File: src/rtl/cdb_arbiter.sv
// Common data bus arbiter: one holding slot per producer, round-robin selection,
// registered broadcast snooped by every reservation station and the ROB.
module cdb_arbiter #(
   parameter  int NUM_REQ = 4,
   parameter  int ROB_W   = 4,
   parameter  int DATA_W  = 32,
   localparam int GID_W   = (NUM_REQ > 1) ? $clog2(NUM_REQ) : 1
) (
   input  logic                       clock,
   input  logic                       reset,
   input  logic                       flush,
   input  logic [NUM_REQ-1:0]         req_valid,
   input  logic [NUM_REQ*ROB_W-1:0]   req_robNum,
   input  logic [NUM_REQ*DATA_W-1:0]  req_data,
   output logic [NUM_REQ-1:0]         req_ready,
   output logic                       iscast_out,
   output logic [ROB_W-1:0]           robNum_out,
   output logic [DATA_W-1:0]          data_out,
   output logic [GID_W-1:0]           grant_id,
   output logic [NUM_REQ-1:0]         pending
);

   logic [NUM_REQ-1:0] full;
   logic [ROB_W-1:0]   slot_rob  [NUM_REQ];
   logic [DATA_W-1:0]  slot_data [NUM_REQ];
   logic [GID_W-1:0]   rr;

   logic [NUM_REQ-1:0] grant;
   logic [NUM_REQ-1:0] accept;
   logic [GID_W-1:0]   win;
   logic               any_grant;

   function automatic logic [GID_W-1:0] wrap_idx(input logic [GID_W-1:0] base, input int off);
      int s;
      s = (int'(base) + off) % NUM_REQ;
      return GID_W'(s);
   endfunction

   // Search begins just past the last winner, so every full slot is reached
   // within NUM_REQ cycles.
   always_comb begin
      // NOTE: combinational logic uses blocking assignments and gives every
      // output a default first, so no latch is inferred on the no-grant path.
      grant     = '0;
      win       = '0;
      any_grant = 1'b0;
      for (int off = 1; off <= NUM_REQ; off++) begin
         if (!any_grant && full[wrap_idx(rr, off)]) begin
            any_grant                = 1'b1;
            grant[wrap_idx(rr, off)] = 1'b1;
            win                      = wrap_idx(rr, off);
         end
      end
   end

   assign req_ready = ~full | grant;
   assign accept    = req_valid & req_ready;
   assign pending   = full;

   // NOTE: payload storage has no reset; the full bit alone says whether a slot
   // holds anything, so clearing the data would only cost reset fan-out.
   always_ff @(posedge clock) begin
      for (int i = 0; i < NUM_REQ; i++) begin
         if (accept[i]) begin
            slot_rob[i]  <= req_robNum[i*ROB_W +: ROB_W];
            slot_data[i] <= req_data[i*DATA_W +: DATA_W];
         end
      end
   end

   // NOTE: sequential state uses non-blocking assignments so every register
   // samples pre-edge values regardless of statement order.
   always_ff @(posedge clock or negedge reset) begin
      if (!reset) begin
         full       <= '0;
         iscast_out <= 1'b0;
         robNum_out <= '0;
         data_out   <= '0;
         grant_id   <= '0;
         rr         <= GID_W'(NUM_REQ - 1);
      end else if (flush) begin
         full       <= '0;
         iscast_out <= 1'b0;
      end else begin
         iscast_out <= any_grant;
         if (any_grant) begin
            robNum_out <= slot_rob[win];
            data_out   <= slot_data[win];
            grant_id   <= win;
            rr         <= win;
         end
         // A slot drained and refilled on the same edge stays full.
         full <= accept | (full & ~grant);
      end
   end

endmodule
File: config.mk
export PLATFORM = ihp-sg13g2
export DESIGN_NAME = cdb_arbiter
export DESIGN_NICKNAME = d
export VERILOG_FILES = /design/src/rtl/cdb_arbiter.sv
export SDC_FILE = /design/constraint.sdc
export NUM_CORES = 1
export LEC_CHECK = 0
export BUFFER_PORTS_ARGS = -buffer_cell sg13g2_buf_4
export CAP_MARGIN = 20
export CORE_UTILIZATION = 57
export CTS_CLUSTER_SIZE = 8
export DETAILED_ROUTE_END_ITERATION = 7
export MAX_ROUTING_LAYER = Metal4
export PLACE_DENSITY = 0.83
export SYNTH_ARGS = -nofsm -noshare
export SYNTH_HDL_FRONTEND = slang
export SYNTH_SLANG_ARGS = --single-unit
File: constraint.sdc
create_clock -name clock -period 1.7 [get_ports clock]
set_clock_uncertainty 0.15 [all_clocks]
set_input_delay 0.425 -clock clock [delete_from_list [all_inputs] [get_ports clock]]
set_output_delay 0.425 -clock clock [all_outputs]
set_load 0.05 [all_outputs]
==> results of run 1 <==
[state kept, by name (all words and copies together) (netlist names)]
name,count
slot_data,128
data_out,32
slot_rob,16
pending,4
robNum_out,4
grant_id,2
rr,2
iscast_out,1
[worst min path at each step]
stage / from / endpoint
after floorplan: slot_data[1][0] / slot_data[1][0]
after global placement: grant_id[0] / grant_id[0]
after detailed placement: slot_data[1][18] / slot_data[1][18]
after CTS: flush / pending[0]
after global routing: flush / pending[2]
final: flush / pending[2]
[power by group through the flow]
stage	Sequential, W	Clock (W)	Combinational, W
5_1_grt	0.00766	0.00437	0.00399
3_5_place_dp	0.00763	0	0.00356
3_3_place_gp	0.00761	0	0.00347
4_1_cts	0.00759	0.00419	0.00362
2_1_floorplan	0.00804	0	0.00183
6_report	0.00759	0.00417	0.00375
[cells by family (layout without fill, tap and decap cells)]
kind of cell,count (synthesis),in the layout,synth area share
and+or+nand+nor,353,353,0.184
AOI/OAI and AO/OA,200,200,0.0995
DFF,189,189,0.505
muxes,144,144,0.143
buffers and inverters,113,471,0.0681
other,1,144,0.000396
[area by class of cell]
type / instances / share of cell area
clock inverters: 3 / 0.000663
repair buffers: 410 / 0.198
tie cells: 144 / 0.0424
flip-flops and latches: 189 / 0.376
clock buffers: 49 / 0.0611
multi-input cells: 697 / 0.319
inverters: 9 / 0.00236
[repair_timing]
action,in CTS,in global routing
endpoints found under the hold margin,0,0
endpoints found under the setup margin,4,113
pin swaps,4,14
resized for setup,11,57
setup buffers,20,11
[routing by layer]
metal | vias to the layer above | track usage | wire length, µm
Metal1 | 4571 | - | -
Metal4 | 0 | 0.00490 | 3330
Metal3 | 469 | 0.183 | 18400
Metal2 | 4247 | 0.330 | 22900
Metal5 | - | - | 0
[cells in the final DEF (no fill, tap or decap), types with 3 or more instances in the layout]
cell type	n
buf_4	209
dfrbpq_1	184
o21ai_1	149
mux2_1	144
tiehi	144
buf_1	143
and2_1	73
nand4_1	72
nand3_1	72
buf_8	53
a21oi_1	46
nand2_1	40
nor2b_1	38
buf_2	38
nand3b_1	37
buf_16	16
inv_1	9
nor2_1	5
dfrbpq_2	5
nor2_2	4
or2_1	3
[worst register-to-register path: stages (launching register included)]
cell and delay [ns]:
dfrbpq_2 0.21, buf_1 0.09, nor2_2 0.10, nor2_1 0.06, o21ai_1 0.15, buf_1 0.11, buf_1 0.07, buf_1 0.06
buf_1 0.06, buf_1 0.07, nand2_2 0.09, buf_8 0.12, buf_8 0.09, mux2_1 0.14
[metrics by stage]
stage          instance area [µm²]  hold slack (ns)  utilization  total power [W]
6_report                     24600           0.0679        0.774           0.0155
4_1_cts                      24300           0.0344        0.765           0.0154
3_3_place_gp                 22600            0.151        0.710           0.0111
2_1_floorplan                19400            0.148            -          0.00987
3_5_place_dp                 22600            0.160        0.710           0.0112
5_1_grt                      24600           0.0418        0.774           0.0160
==> results.cfg, run 1 <==
[worst_setup_path]
cp.arrival_ns = 1.24
cpLargestDelayFamily = buffers and inverters
slowest_delay_ns = 0.21
reg2reg_from = pending[3]
r2r_slack_ns = 0
reg2regPathDepth = 13
cp-startpoint = pending[3]
setup.worst_path.start_class = flip-flop
cp_max_fo = 5
worstPathRequired_ns = 1.12
crit_cells = 6
cp_num_buf_inv = 3
crit_path_end_kind = output port
cp_slowest_cell = dfrbpq_2
path_class = flip-flop to output port
cp_cell_sequence = buf_1 > nor2_2 > nor2_1 > o21ai_1 > buf_2 > buf_8
rr_endpoint = slot_data[0][3]
endpoint = req_ready[0]

[logic_synthesis]
synth_common_cells = 189 x dfrbpq_1, 149 x o21ai_1, 144 x mux2_1
syn_inst = 1000
netlist.area_leader.share = 0.505
synth_area_per_cell_um2 = 18.3
synth.distinct_cells = 26
synth_area_um2 = 18300
yosysTopAreaCell = dfrbpq_1
yosysSeqAreaShare = 0.505
yosys_most_used_dff = dfrbpq_1
synth_seq_cells = 189
yosys_warnings = 1
synth_most_common_cell = dfrbpq_1
synth_area_leaders = dfrbpq_1 51%, mux2_1 14%, o21ai_1 7.4%

[place]
io_buffers = 197
placed_cells = 1419
place.gp.congestion = 0.700
dp_slack_ns = 0.0303
dp_hpwl_um = 34900

[final_layout]
n_antenna_cell = 0
layout-drive-gt1-share = 0.223
num-fill-cells = 1267
final-instance-count-excl-fill = 1501
nets = 1651
multiInputGateArea_um2 = 7850
syn_to_final_growth_pct = 34.4
seq_area_um2 = 9270

[clock_network]
htree_levels = 5
insertion_delay_ns = 0.37
clk_path_buf_depth = 3
cts.clk_slew.worst_paths_ns = 0.03
root_buffer = buf_8
cts_sinks = 189
cts_hold_buffers = 0
cts_tree = done
cts_buffers = 49

[timing]
setup_violations = 6
worst_slew_pin_slew_ns = 0.225
worst_slack_ns = -0.111
drv_fanout = 1
max-slew-margin-rel = 0.910
setup_tns_ns = -0.224
hold_viol_final = 0
max_freq_ghz = 0.552
report.final.slew_viol_count = 0
fin_crit_ns = 1.81
fin_crit_sh = 1.07
rsz0062_at_grt = true

[power]
internal_power_w = 0.0116
leakage_nw = 669
power_frac_comb = 0.242
peakVddDrop_v = 0.0174
switching_share = 0.251
p_sw_w = 0.00389
power_density_nw_per_um2 = 630
seqPwrFrac = 0.489
clkPwrFrac = 0.269

[grt]
grt_max_degree = 17
grt_overflow = 0
track_usage = 0.173
antenna_found_initial = 0
grt_pass1_vias = 9042
grt_pass1_wl_um = 65700

[floorplanning]
io_pins = 198
core-area_um2 = 31800
rows = 47
die_x_um = 214
start_util = 0.576
die_h_um = 214
dieArea_um2 = 45900
tap-cell-count = 0

[routing]
drt-total-wl_um = 44700
drc = 0
drtPass1Iterations = 5
vias = 9287
drt_iter0_drc = 626
viasPerCell = 6.19
wl_per_cell_um = 29.8
antenna_left = 0

[flow_run]
maxCapViolCount = 0

[outcome]
violations = max-fanout violations, negative setup slack
status = finished, violations left

[worst_hold_path]
hold_path.class = input port to flip-flop
holdPathStages = 2
Power figures use the tool's default switching activity.
==> run 2: changes to the inputs <==
--- a/config.mk
+++ b/config.mk
@@ -5,6 +5,7 @@
 export SDC_FILE = /design/constraint.sdc
 export NUM_CORES = 1
 export LEC_CHECK = 0
+export ABC_AREA = 1
 export BUFFER_PORTS_ARGS = -buffer_cell sg13g2_buf_4
 export CAP_MARGIN = 20
 export CORE_UTILIZATION = 57
==> results.cfg, run 2 <==
[clock_network]
clk_path_buf_depth = 3
cts_sinks = 189
cts_buffers = 49
cts_tree = done
root_buffer = buf_8
insertion_delay_ns = 0.37
cts.clk_slew.worst_paths_ns = 0.03
htree_levels = 5

[timing]
rsz0062_at_grt = true
report.final.slew_viol_count = 0
worst_slack_ns = -0.387
max-slew-margin-rel = 0.910
worst_slew_pin_slew_ns = 0.226
fin_crit_sh = 1.23
hold_viol_final = 0
setup_violations = 186
drv_fanout = 1
hold_ws_ns = 0.0711
fin_crit_ns = 2.09
max_freq_ghz = 0.479
setup_tns_ns = -23.66

[logic_synthesis]
synth_area_leaders = dfrbpq_1 51%, nand3_1 11%, nand2_1 7.2%
synth_most_common_cell = nand3_1
synth_seq_cells = 189
yosysTopAreaCell = dfrbpq_1
yosys_most_used_dff = dfrbpq_1
synth_common_cells = 220 x nand3_1, 195 x inv_1, 189 x dfrbpq_1
synth.distinct_cells = 24
syn_inst = 1163
yosysSeqAreaShare = 0.511
yosys_warnings = 1
synth_area_per_cell_um2 = 15.6
netlist.area_leader.share = 0.511
synth_area_um2 = 18100

[final_layout]
seq_area_um2 = 9270
largest_reg_flops = 128
top_regs = slot_data: 128 flops, data_out: 32 flops, slot_rob: 16 flops
final_cell_mix = 220 x nand3_1, 206 x buf_4, 196 x inv_1
layout-drive-gt1-share = 0.320
final_common_cell = nand3_1
nets = 1838
n_antenna_cell = 0
multiInputGateArea_um2 = 6330
top_register = slot_data
syn_to_final_growth_pct = 44.0
final-instance-count-excl-fill = 1690
num-fill-cells = 972

[grt]
grt_max_degree = 17
grt_overflow = 0
grt_pass1_wl_um = 62900
grt_pass1_vias = 9283
track_usage = 0.166
antenna_found_initial = 0

[power]
leakage_nw = 608
peakVddDrop_v = 0.0151
power_density_nw_per_um2 = 920
total_power_w = 0.0240

[floorplanning]
dieArea_um2 = 45500
start_util = 0.585
core-area_um2 = 31000
die_x_um = 213
io_pins = 198
rows = 46
die_h_um = 213
tap-cell-count = 0

[routing]
drt_iter0_drc = 732
metal3WireLength_um = 19100
antenna_left = 0
drt-total-wl_um = 46200
wl_metal4_um = 2530
wl_per_cell_um = 27.3
vias = 9636
viasPerCell = 5.70
drtPass1Iterations = 5
wl_metal2_um = 24600
drc = 0

[worst_setup_path]
cp.arrival_ns = 1.51
cpLargestDelayFamily = simple AND/OR/NAND/NOR gates
cp_max_fo = 8
r2r_slack_ns = -0.27
cp_common_cell = nand2_1
path_class = flip-flop to output port
cp_cell_sequence = buf_8 > nand2_1 > nand2_2 > nor2_2 > nor2_2 > nand2_1 > nand2_1 > nand2_1 > nand4_1 > buf_4
setup.worst_path.start_class = flip-flop
crit_path_end_kind = output port
slowest_delay_ns = 0.22
cp_num_buf_inv = 2
worstPathRequired_ns = 1.12
cp_slowest_cell = dfrbpq_2

[outcome]
violations = max-fanout violations, negative setup slack
status = finished, violations left

[place]
dp_hpwl_um = 31100
place.gp.congestion = 0.654
placed_cells = 1571
io_buffers = 197

[worst_hold_path]
hold_path.class = input port to flip-flop

[flow_run]
maxCapViolCount = 0
==> run 2: cell count changes after synthesis, sizes merged, moves of 73 or more <==
cell	delta
and2	-74
inv	+188
mux2	-144
nand2	+226
nand3	+148
o21ai	-73
==> run 2: through the flow <==
stage	setup slack, ns	area (µm²)	utilization
floorplan	-0.0845	19200	-
global placement	-0.0414	22000	0.712
detailed placement	-0.0731	22000	0.712
CTS	-0.315	24700	0.797
global route	-0.499	26100	0.843
finish	-0.387	26100	0.843
==> run 2: final timing paths <==
| path | startpoint | endpoint | depth (start not counted) |
|---|---|---|---|
| setup reg to reg | rr[0] | robNum_out[1] | 17 |
| setup / recovery | rr[0] | req_ready[3] | 10 |
| max in group asynchronous | reset | pending[3] | 3 |
| hold / removal | req_data[91] | slot_data[2][27] | 3 |
| min in group asynchronous | reset | data_out[31] | 1 |
| hold reg to reg | slot_data[3][8] | slot_data[3][8] | 2 |
==> run 2: layout make-up <==
cell class / instances / area share
timing repair buffer: 407 / 0.262
clock buffer: 51 / 0.0582
tie: 144 / 0.0400
multi-input combinational: 699 / 0.242
clock inverter: 3 / 0.000625
sequential: 189 / 0.355
inverter: 197 / 0.0419
==> run 2: routing by layer <==
layer / up-vias / track usage / share of wire
Metal1: 4717 / - / -
Metal2: 4489 / 0.303 / 0.53
Metal3: 430 / 0.187 / 0.41
Metal4: 0 / 0.00194 / 0.055
Metal5: - / - / 0
==> run 2: report_power, final <==
part	internal, W	switching [W]
combinational	0.00523	0.00545
clock	0.00281	0.00143
sequential	0.00841	0.000692
total	0.0164	0.00757
==> run 2: cell families (layout without fill, tap and decap cells) <==
group / after synthesis / count (layout) / synth area share
XOR/XNOR: 1 / 1 / 0.000801
AND/OR/NAND/NOR: 575 / 575 / 0.276
AO/OA/AOI/OAI: 123 / 123 / 0.0619
buffers and inverters: 274 / 658 / 0.151
other: 1 / 144 / 0.000400
flip-flops: 189 / 189 / 0.511
==> run 2: timing repair <==
| action | in CTS | in global routing |
|---|---|---|
| hold buffers | 0 | 4 |
| setup endpoints to repair | 95 | 189 |
| pin swaps | 68 | 62 |
| setup buffers | 84 | 33 |
| resized for setup | 114 | 140 |
| hold endpoints to repair | 0 | 5 |
==> run 2: tightest hold or removal path, cell delays in order <==
cell,delay [ns]
buf_4,0.06
nor2_2,0.05
a21oi_1,0.03
